[src/rtl/pc_seq_pkg.sv]
// rtl/pc_seq_pkg.sv - shared state encoding, trap causes and XLEN for the PC sequencer
package pc_seq_pkg;

  localparam int XLEN = 64;

  typedef enum logic [1:0] {
    ST_BOOT   = 2'b00,
    ST_RUN    = 2'b01,
    ST_HALTED = 2'b10,
    ST_TRAP   = 2'b11
  } state_e;

  localparam logic [1:0] CAUSE_NONE     = 2'b00;
  localparam logic [1:0] CAUSE_MISALIGN = 2'b01;
  localparam logic [1:0] CAUSE_BOUNDS   = 2'b10;

endpackage

[src/rtl/pc_next_sel.sv]
// rtl/pc_next_sel.sv - combinational next-PC / next-state selection; bounds trap under PC_BOUNDS_CHECK_EN
module pc_next_sel
  import pc_seq_pkg::*;
#(
  parameter logic [XLEN-1:0] TRAP_VECTOR = 64'h200,
  parameter int              IMEM_BYTES  = 1024
) (
  input  state_e            state,
  input  logic              branch_taken,
  input  logic [XLEN-1:0]   branch_target,
  input  logic              halt_req,
  input  logic              stall,
  input  logic              resume,
  input  logic [XLEN-1:0]   incr_pc,
  input  logic [XLEN-1:0]   pc,
  output logic [XLEN-1:0]   next_pc,
  output state_e            next_state,
  output logic              cnt_en,
  output logic [1:0]        trap_cause
);

  localparam logic [XLEN-1:0] IMEM_LIMIT = XLEN'(IMEM_BYTES);

  logic [XLEN-1:0] cand_pc;
  logic            advance;
  logic            bounds_hit;

`ifdef PC_BOUNDS_CHECK_EN
  assign bounds_hit = (cand_pc >= IMEM_LIMIT);
`else
  logic unused_bounds;
  assign unused_bounds = (cand_pc >= IMEM_LIMIT);
  assign bounds_hit    = 1'b0;
`endif

  // Pick the candidate advance address in RUN following the redirect priority
  always_comb begin
    cand_pc = incr_pc;
    advance = 1'b0;
    if (state == ST_RUN) begin
      if (branch_taken && (branch_target[1:0] == 2'b00)) begin
        cand_pc = branch_target;
        advance = 1'b1;
      end else if (!branch_taken && !halt_req && !stall) begin
        advance = 1'b1;
      end
    end
  end

  // Resolve next state, next pc, count enable and the cause of any trap entry
  always_comb begin
    next_pc    = pc;
    next_state = state;
    cnt_en     = 1'b0;
    trap_cause = CAUSE_NONE;
    case (state)
      ST_BOOT: begin
        next_state = ST_RUN;
      end
      ST_RUN: begin
        if (branch_taken && (branch_target[1:0] != 2'b00)) begin
          next_pc    = TRAP_VECTOR;
          next_state = ST_TRAP;
          trap_cause = CAUSE_MISALIGN;
        end else if (advance) begin
          if (bounds_hit) begin
            next_pc    = TRAP_VECTOR;
            next_state = ST_TRAP;
            trap_cause = CAUSE_BOUNDS;
          end else begin
            next_pc = cand_pc;
            cnt_en  = 1'b1;
          end
        end else if (halt_req) begin
          next_state = ST_HALTED;
        end
      end
      ST_HALTED: begin
        if (resume) next_state = ST_RUN;
      end
      ST_TRAP: begin
        next_pc = TRAP_VECTOR;
        if (resume) next_state = ST_RUN;
      end
      default: begin
        next_state = ST_BOOT;
      end
    endcase
  end

endmodule

[src/rtl/pc_sequencer.sv]
// rtl/pc_sequencer.sv - PC register stage feeding fetch; optional bounds trap via PC_BOUNDS_CHECK_EN
module pc_sequencer
  import pc_seq_pkg::*;
#(
  parameter logic [XLEN-1:0] RESET_PC    = 64'h0,
  parameter logic [XLEN-1:0] TRAP_VECTOR = 64'h200,
  parameter int              IMEM_BYTES  = 1024,
  parameter int              CNT_W       = 32
) (
  input  logic              clk,
  input  logic              rst_n,
  input  logic [XLEN-1:0]   incr_pc,
  input  logic              stall,
  input  logic              branch_taken,
  input  logic [XLEN-1:0]   branch_target,
  input  logic              halt_req,
  input  logic              resume,
  output logic [XLEN-1:0]   pc,
  output logic              pc_valid,
  output logic              trap,
  output logic [1:0]        trap_cause,
  output logic [1:0]        state,
  output logic [CNT_W-1:0]  fetch_count
);

  state_e            state_q, state_d;
  logic [XLEN-1:0]   pc_q, pc_d;
  logic              pc_valid_q, pc_valid_d;
  logic              trap_q, trap_d;
  logic [1:0]        cause_q, cause_d;
  logic [CNT_W-1:0]  cnt_q, cnt_d;
  logic              cnt_en;
  logic [1:0]        sel_cause;

  pc_next_sel #(
    .TRAP_VECTOR (TRAP_VECTOR),
    .IMEM_BYTES  (IMEM_BYTES)
  ) u_next_sel (
    .state         (state_q),
    .branch_taken  (branch_taken),
    .branch_target (branch_target),
    .halt_req      (halt_req),
    .stall         (stall),
    .resume        (resume),
    .incr_pc       (incr_pc),
    .pc            (pc_q),
    .next_pc       (pc_d),
    .next_state    (state_d),
    .cnt_en        (cnt_en),
    .trap_cause    (sel_cause)
  );

  // Sticky trap flag/cause, saturating fetch counter and registered valid
  always_comb begin
    trap_d     = trap_q;
    cause_d    = cause_q;
    cnt_d      = cnt_q;
    pc_valid_d = (state_d == ST_RUN);
    if (state_q == ST_RUN && state_d == ST_TRAP) begin
      trap_d  = 1'b1;
      cause_d = sel_cause;
    end else if (state_q == ST_TRAP && state_d == ST_RUN) begin
      trap_d  = 1'b0;
      cause_d = CAUSE_NONE;
    end
    if (cnt_en && (cnt_q != {CNT_W{1'b1}})) cnt_d = cnt_q + 1'b1;
  end

  // Architectural registers; async reset returns to BOOT at RESET_PC
  always_ff @(posedge clk or negedge rst_n) begin
    if (!rst_n) begin
      state_q    <= ST_BOOT;
      pc_q       <= RESET_PC;
      pc_valid_q <= 1'b0;
      trap_q     <= 1'b0;
      cause_q    <= CAUSE_NONE;
      cnt_q      <= '0;
    end else begin
      state_q    <= state_d;
      pc_q       <= pc_d;
      pc_valid_q <= pc_valid_d;
      trap_q     <= trap_d;
      cause_q    <= cause_d;
      cnt_q      <= cnt_d;
    end
  end

  assign pc          = pc_q;
  assign pc_valid    = pc_valid_q;
  assign trap        = trap_q;
  assign trap_cause  = cause_q;
  assign state       = state_q;
  assign fetch_count = cnt_q;

endmodule

[config.mk]
export PLATFORM = asap7
export DESIGN_NAME = pc_sequencer
export DESIGN_NICKNAME = d
export VERILOG_FILES = /design/src/rtl/pc_seq_pkg.sv /design/src/rtl/pc_next_sel.sv /design/src/rtl/pc_sequencer.sv
export SDC_FILE = /design/constraint.sdc
export NUM_CORES = 1
export LEC_CHECK = 0
export BUFFER_PORTS_ARGS = -buffer_cell BUFx2_ASAP7_75t_R
export CORE_MARGIN = 1.2
export CORE_UTILIZATION = 56
export CORNER = WC
export CTS_BUF_LIST = BUFx8_ASAP7_75t_R
export CTS_CLUSTER_SIZE = 28
export DETAILED_ROUTE_END_ITERATION = 7
export MAX_ROUTING_LAYER = M5
export PLACE_DENSITY = 0.88
export RECOVER_POWER = 100
export SLEW_MARGIN = 0
export SYNTH_ARGS = -nofsm -noshare
export SYNTH_HDL_FRONTEND = slang
export SYNTH_SLANG_ARGS = --single-unit
export TNS_END_PERCENT = 10
[constraint.sdc]
# times in ps, capacitances in fF
create_clock -name clk -period 1130 [get_ports clk]
set_input_delay 56.5 -clock clk [delete_from_list [all_inputs] [get_ports clk]]
set_output_delay 56.5 -clock clk [all_outputs]
set_load 2 [all_outputs]
==> impl_metrics.json, run 1 <==
{
  "slew_headroom": -0.417,
  "firstDrtPassIters": 4,
  "fp.dieH_um": 14.2,
  "ys_types": 33,
  "end_kind": "flop",
  "min_to": "trap_cause[0]",
  "grt_usage": 0.150,
  "vias": 6367,
  "finalCriticalPeriod_ps": 641,
  "clock_path_buffers": 2,
  "grt.busiest_layer": "M2",
  "worst_slew_pin_slew_ps": 453,
  "synthCells": 544,
  "syn_area_um2": 77.6,
  "wl_um": 1880,
  "first_iter_violations": 159,
  "drt_drc_violations_left": 0,
  "gp_congestion": 0.622,
  "violations": "slew limit",
  "die_area_um2": 201,
  "start_util": 0.570,
  "wl_per_cell_um": 1.99,
  "core_um2": 136,
  "grt_pass1_vias": 6184,
  "hpwl_um": 1500,
  "skew_ps": 4.91,
  "cts.clk_slew.worst_paths_ps": 25,
  "setup_tns_ps": 0,
  "required_ps": 1179,
  "numCtsBuffers": 9,
  "grt_max_degree": 65,
  "hold_buffers": 0,
  "n_fill_cell": 701,
  "n_antenna_cell": 0,
  "worst_r2r_startpoint": "state[1]",
  "vdd_drop_max_uv": 1440,
  "stdcell_count": 944,
  "worstHoldPathType": "primary input to flop",
  "max_freq_ghz": 1.56,
  "cts_resized": 0,
  "final_antenna_net_count": 0,
  "r2r_end": "fetch_count[10]",
  "cts_root_buf": "BUFx8",
  "use_m3": 0.224,
  "ff2ff_setup_slack_ps": 489,
  "ys_ff_latch": 100,
  "ys_seq_area_frac": 0.488,
  "cpMaxStageDelayCell": "OA31x2",
  "cellLeakagePower_uw": 1.02,
  "fin_area_um2": 101,
  "drive_gt1_frac": 0.480,
  "cts_tree": "built",
  "row_count": 43,
  "areaGrowthSynthToFinish_pct": 30.0,
  "nets": 988,
  "worst_r2r_path_depth": 6,
  "place_area_um2": 98.9,
  "grt_setup_unrepaired": "false",
  "min_path_cells": 3,
  "final_util": 0.741,
  "cp_max_fo": 64,
  "final_max_slew_viol_count": 65,
  "final-setup-viol-count": 0,
  "min_from": "resume",
  "fin_crit_sh": 0.567,
  "cap_violations": 0,
  "grt_pass1_wl_um": 2950,
  "die_x_um": 14.2,
  "clk_latency_ps": 78,
  "finalHoldViolations": 0,
  "path_cells": "INVx1 -> OA31x2 -> AND2x2 -> NAND2x1 -> OR4x1 -> XNOR2x2",
  "worst_path_largest_cell_delay_ps": 169,
  "ys_warn_count": 1,
  "avgSynthCellArea_um2": 0.143,
  "path_class": "flop to flop",
  "outcome": "finished with violations",
  "placed_cells_incl_taps": 929,
  "cp-start-kind": "flop",
  "ioPinCount": 236,
  "m2_usage": 0.230,
  "m4_usage": 0.0471,
  "overflow": 0,
  "crit_arrival_ps": 690,
  "power_density_mw_per_mm2": 2960,
  "cts_sinks": 100,
  "vias_per_cell": 6.74,
  "cts_setup_buffers": 0,
  "cts_max_level": 3,
  "io_buffers": 234
}
## cells by family after synthesis
group	Yosys count	synth area share
AO/OA/AOI/OAI	210	0.282
buffers and inverters	142	0.0975
flip-flops	100	0.488
AND/OR/NAND/NOR	73	0.0947
XOR/XNOR	17	0.0364
other	2	0.00113
## how the worst max path moves through the flow
stage / from / to / slack (ps)
3_5_place_dp: state[1] / fetch_count[23] / 507
3_3_place_gp: state[1] / fetch_count[23] / 531
6_report: state[1] / fetch_count[10] / 489
4_1_cts: state[1] / fetch_count[23] / 506
5_1_grt: state[1] / fetch_count[10] / 471
2_1_floorplan: fetch_count[8] / fetch_count[27] / 576
## stage by stage
stage / total power, µW / hold slack, ps / setup slack, ps
3_3_place_gp: 244 / 90.2 / 531
6_report: 299 / 21.9 / 489
3_5_place_dp: 246 / 91.5 / 507
5_1_grt: 309 / 20.0 / 471
2_1_floorplan: 206 / 28.3 / 576
4_1_cts: 300 / 19.7 / 506
## sequential cells by signal, summed over array words and instances, names as in the netlist
| register | count |
|---|---|
| fetch_count | 32 |
| pc | 64 |
| pc_valid | 1 |
| state | 2 |
| trap_cause | 1 |
## critical path, delay by kind of cell (launching register included)
kind | cells | cell delay, ps
simple gates | 3 | 212
compound gates | 1 | 169
flops | 1 | 126
buf+inv | 1 | 54
xor+xnor | 1 | 46
## cell usage in the layout, fill, tap and decap left out
cell type,netlist,layout
OR3x2,1,1
AO31x2,1,1
AO21x1,68,68
OA31x2,1,1
OA211x2,60,60
NOR2x1,10,10
XNOR2x1,7,7
OR4x2,7,6
INVx1,103,105
NAND3x1,0,1
XNOR2x2,10,10
OR3x1,16,16
OR2x4,2,2
AND4x1,2,2
AO22x1,4,4
OA21x2,63,63
BUFx8,0,12
OR5x2,1,1
AND2x2,12,12
AND3x1,4,4
OR2x2,3,3
NOR3x1,3,3
DFFASRHQNx1,100,100
AND5x1,1,1
TIEHIx1,1,100
OR5x1,1,1
OR4x1,5,6
NAND2x1,3,4
TIELOx1,1,1
OAI21x1,9,9
AOI21x1,4,4
BUFx2,36,239
INVx3,0,1
## area by class of cell
class                      instances  area (µm²)  share of cell area
clock buffer                      12        2.10              0.0208
clock inverter                     3       0.160             0.00159
inverter                         103        4.51              0.0447
multi-input combinational        300        31.8               0.316
sequential                       100        37.9               0.376
tap                               86        2.51              0.0249
tie                              101        4.42              0.0438
timing repair buffer             239        17.4               0.173
## per-layer routing
layer  routed length, µm  vias up  share of wire
M4                   236      159           0.13
M7                     0        -              0
M3                   886      557           0.47
M5                   173        0          0.092
M6                     0        0              0
M2                   586     3315           0.31
M1                     -     2336              -
## where the power goes
part	leakage [µW]	internal, µW	switching (µW)
Clock	0.0414	28.7	25.6
Sequential	0.229	100	9.94
Combinational	0.745	66.8	66.3
Total	1.02	196	102
## synthesized netlist by cell type, drive strengths merged
library cell	number	area, µm²
NAND3	1	0.292
OR4	12	1.33
OA31	1	0.219
AO21	68	5.95
AND4	2	0.204
TIEHI	1	0.0437
OR5	2	0.248
TIELO	1	0.0437
AOI21	4	0.467
NOR3	3	0.481
AO22	4	0.525
BUF	39	3.06
AND3	4	0.350
OA21	63	6.43
XNOR2	17	2.83
AO31	1	0.233
AND2	12	1.05
OAI21	9	1.05
OA211	60	7.00
INV	103	4.51
OR3	17	1.50
NOR2	10	0.875
NAND2	4	0.408
DFFASRHQN	100	37.9
OR2	5	0.496
AND5	1	0.117
Note: power is estimated with default switching activity, not from simulation.
==> run 2: changes to the inputs <==
Settings changed: CORE_UTILIZATION 56 to 47, PLACE_DENSITY 0.88 to 0.79.
Clock period 1130 ps to 534 ps, I/O delays scaled along.
==> impl_metrics.json, run 2 (synthesis gave the netlist of run 1 again) <==
{
  "grt_max_degree": 65,
  "layout_commonest_cell": "BUFx2",
  "core_um2": 162,
  "worstHoldPathType": "primary input to flop",
  "p_total_uw": 634,
  "die_x_um": 15.3,
  "cap_violations": 0,
  "power_density_mw_per_mm2": 6120,
  "slew_headroom": -0.188,
  "wl_m3_um": 843,
  "areaGrowthSynthToFinish_pct": 33.4,
  "grt_setup_unrepaired": "false",
  "cp_max_fo": 11,
  "end_kind": "flop",
  "start_util": 0.478,
  "path_class": "flop to flop",
  "final_antenna_net_count": 0,
  "grt_pass1_wl_um": 2920,
  "vias_per_cell": 6.51,
  "die_area_um2": 233,
  "wl_um": 1920,
  "row_count": 47,
  "clk_latency_ps": 78,
  "grt_pass1_vias": 6042,
  "numCtsBuffers": 9,
  "layout_setup_ws_ps": 18.8,
  "cts_max_level": 3,
  "gp_congestion": 0.603,
  "cts.clk_slew.worst_paths_ps": 27,
  "cts_root_buf": "BUFx8",
  "worst_slew_pin_slew_ps": 380,
  "dp_slack_ps": 14.3,
  "cts_sinks": 100,
  "hpwl_um": 1500,
  "drt-m2-wl_um": 651,
  "wl_per_cell_um": 1.95,
  "drive_gt1_frac": 0.503,
  "largest_reg_flops": 64,
  "cpMaxStageDelayCell": "DFFASRHQNx1",
  "io_buffers": 234,
  "drt_drc_violations_left": 0,
  "crit_path_frequent_cell": "OR4x2",
  "crit_arrival_ps": 563,
  "final-setup-viol-count": 0,
  "path_cells": "OR4x2 -> OR4x2 -> OR4x2 -> NAND2x2 -> OR3x1 -> XNOR2x1",
  "ioPinCount": 236,
  "cts_tree": "built",
  "first_iter_violations": 155,
  "finalHoldViolations": 0,
  "vdd_drop_max_uv": 1930,
  "final_max_slew_viol_count": 124,
  "violations": "slew limit",
  "vias": 6415,
  "setup_tns_ps": 0,
  "overflow": 0,
  "cp-start-kind": "flop",
  "fin_crit_sh": 0.965,
  "final_cell_mix": "269 x BUFx2, 105 x INVx1, 100 x DFFASRHQNx1, 100 x TIEHIx1, 68 x AO21x1",
  "skew_ps": 4.63,
  "grt_usage": 0.129,
  "nets": 1020,
  "dr_wl_m4_um": 249,
  "firstDrtPassIters": 4,
  "cellLeakagePower_uw": 1.06,
  "fp.dieH_um": 15.3,
  "outcome": "finished with violations",
  "max_freq_ghz": 1.94,
  "n_antenna_cell": 0,
  "clock_path_buffers": 2,
  "worst_path_largest_cell_delay_ps": 96,
  "finalCriticalPeriod_ps": 515,
  "required_ps": 582
}
==> run 2: worst paths after layout <==
check / startpoint / end / slack, ps / cells past startpoint
setup / recovery: fetch_count[23] / fetch_count[9] / 19 / 6
hold / removal: incr_pc[14] / pc[14] / 5 / 3
setup reg to reg: fetch_count[23] / fetch_count[9] / 19 / 6
hold reg to reg: fetch_count[31] / fetch_count[31] / 92 / 1
max in group asynchronous: rst_n / pc[3] / 198 / 3
min in group asynchronous: rst_n / pc[30] / 50 / 2
==> run 2: area by class of cell <==
class | instances | area [µm²]
Inverter | 103 | 4.51
Multi-Input combinational cell | 300 | 32.0
Tap cell | 94 | 2.74
Timing Repair Buffer | 271 | 19.8
Clock buffer | 10 | 1.75
Sequential cell | 100 | 37.9
Clock inverter | 6 | 0.379
Tie cell | 101 | 4.42
Fill cell | 917 | 58.9
==> run 2: what timing repair did <==
item | in CTS | in global routing
resized for setup | 0 | 0
endpoints found under the setup margin | 0 | 1
hold buffers | 4 | 0
endpoints found under the hold margin | 47 | 0
setup buffers | 0 | 4
==> run 2: critical path: cells and delay by family (launching register included) <==
family	cells	cell delay (ps)
simple gates	5	350
xor+xnor	1	36
flops	1	96
==> run 2: per-stage QoR <==
| stage | std cells | hold slack, ps | instance area (µm²) | util |
|---|---|---|---|---|
| floorplan | 643 | -1.55 | 81.9 | - |
| global placement | 961 | 73.3 | 101 | 0.622 |
| detailed placement | 961 | 74.8 | 101 | 0.622 |
| CTS | 981 | 2.26 | 103 | 0.637 |
| global route | 985 | 0.746 | 104 | 0.637 |
| finish | 985 | 4.68 | 104 | 0.637 |
==> run 2: power by group <==
group          internal, µW  total [µW]  switching (µW)
logic                   148         295             146
registers               212         229            17.1
clock network          52.6         110            57.1
total                   412         634             220
==> run 2: routing by layer <==
| metal | up-vias | GRT usage | share of wire |
|---|---|---|---|
| M7 | - | - | 0 |
| M6 | 0 | - | 0 |
| M5 | 0 | 0.0555 | 0.091 |
| M4 | 168 | 0.0459 | 0.13 |
| M3 | 496 | 0.179 | 0.44 |
| M2 | 3351 | 0.211 | 0.34 |
| M1 | 2400 | - | - |
==> run 3: changes to the inputs <==
Settings changed: GPL_TIMING_DRIVEN from default to 0.
==> impl_metrics.json, run 3 (synthesis gave the netlist of run 1 again) <==
{
  "outcome": "completed",
  "final-setup-viol-count": 0,
  "fin_crit_sh": 0.990,
  "stdcell_count": 1024,
  "hold_ws_ps": 5.04,
  "cellLeakagePower_uw": 1.13,
  "cts.clk_slew.worst_paths_ps": 28,
  "max_freq_ghz": 1.89,
  "placed_cells_incl_taps": 973,
  "setup_tns_ps": 0,
  "io_buffers": 233,
  "finalCriticalPeriod_ps": 529,
  "worstHoldPathType": "primary input to flop",
  "cts_sinks": 100,
  "cp-start-kind": "flop",
  "path_class": "flop to flop",
  "clock_path_buffers": 2,
  "core_um2": 162,
  "hpwl_um": 1580,
  "skew_ps": 5.05,
  "grt_usage": 0.133,
  "firstDrtPassIters": 4,
  "cap_violations": 0,
  "row_count": 47,
  "cts_tree": "built",
  "grt_setup_unrepaired": "true",
  "areaGrowthSynthToFinish_pct": 38.1,
  "worst_r2r_startpoint": "fetch_count[1]",
  "finalHoldViolations": 0,
  "overflow": 0,
  "ioPinCount": 236,
  "n_fill_cell": 935,
  "end_kind": "flop",
  "crit_arrival_ps": 576,
  "cts_max_level": 3,
  "fp.dieH_um": 15.3,
  "first_iter_violations": 198,
  "clk_latency_ps": 78,
  "place_area_um2": 103,
  "critPathLaunch": "fetch_count[1]",
  "cts_root_buf": "BUFx8",
  "vias_per_cell": 6.30,
  "cp_max_fo": 5,
  "power_density_mw_per_mm2": 6120,
  "wl_per_cell_um": 1.93,
  "gp_congestion": 0.610,
  "die_area_um2": 233,
  "grt_max_degree": 39,
  "n_antenna_cell": 0,
  "vdd_drop_max_uv": 2020,
  "required_ps": 581,
  "start_util": 0.478,
  "min_from": "incr_pc[14]",
  "wl_um": 1980,
  "numCtsBuffers": 9,
  "worst_slew_pin_slew_ps": 261,
  "drive_gt1_frac": 0.526,
  "final_antenna_net_count": 0,
  "largest_reg_flops": 64,
  "vias": 6451,
  "slew_headroom": 0.184,
  "grt_pass1_wl_um": 3020,
  "nets": 1059,
  "drt_drc_violations_left": 0,
  "final_max_slew_viol_count": 0,
  "fin_area_um2": 107,
  "final_cell_mix": "302 x BUFx2, 104 x INVx1, 100 x DFFASRHQNx1, 100 x TIEHIx1, 68 x AO21x1",
  "layout_commonest_cell": "BUFx2",
  "grt_pass1_vias": 6172,
  "die_x_um": 15.3
}
[run 3: cell count changes in the layout (fill, tap and decap cells not counted), sizes merged]
| cell | previous run | this run |
|---|---|---|
| BUF | 281 | 322 |
| INV | 109 | 107 |
[run 3: area by class of cell]
type,instances,area (µm²),area share
plain buffers,39,3.06,0.0286
inverters,103,4.51,0.0420
clock inverters,4,0.277,0.00259
well taps,94,2.74,0.0256
clock buffers,12,2.10,0.0196
multi-input cells,300,32.2,0.300
tie cells,101,4.42,0.0412
flip-flops and latches,100,37.9,0.354
repair buffers,271,20.0,0.186
[run 3: stage by stage]
step | total power, µW | util | worst slack [ps]
finish | 656 | 0.660 | 5.20
global route | 683 | 0.660 | -7.43
CTS | 656 | 0.658 | -1.39
detailed placement | 531 | 0.632 | -50.0
global placement | 527 | 0.626 | -49.5
floorplan | 434 | - | -20.4
[run 3: power breakdown]
part / total [µW] / switching (µW) / internal, µW
clock network: 119 / 56.9 / 61.8
registers: 228 / 15.9 / 212
logic: 309 / 151 / 157
[run 3: path summary, 6_finish.rpt]
kind,to,slack (ps),cells past startpoint
hold / removal,pc[14],5,3
hold reg to reg,fetch_count[15],90,1
max in group asynchronous,pc[59],93,6
setup reg to reg,fetch_count[2],5,8
setup / recovery,fetch_count[2],5,8
min in group asynchronous,pc[31],72,4
[run 3: critical path: stages, from the launching register on]
cell and delay, ps:
DFFASRHQNx1 95, OR4x2 78, OR4x1 67, BUFx6f 33, OR4x2 90, NAND2x2 33, BUFx6f 32, OR3x1 33
XNOR2x1 35
[run 3: routing by layer]
metal | wire length, µm | share of wire | vias up | track usage
M1 | - | - | 2479 | -
M2 | 672 | 0.34 | 3371 | 0.213
M3 | 848 | 0.43 | 440 | 0.181
M4 | 258 | 0.13 | 161 | 0.0542
M5 | 197 | 0.10 | 0 | 0.0625
M6 | 0 | 0 | 0 | -
M7 | 0 | 0 | - | -
[run 3: repair_timing]
action | CTS | global route
gates cloned | 0 | 1
setup endpoints to repair | 19 | 14
setup buffers | 17 | 12
hold buffers | 5 | 0
hold endpoints to repair | 41 | 0
pin swaps | 8 | 7
resized for setup | 0 | 2
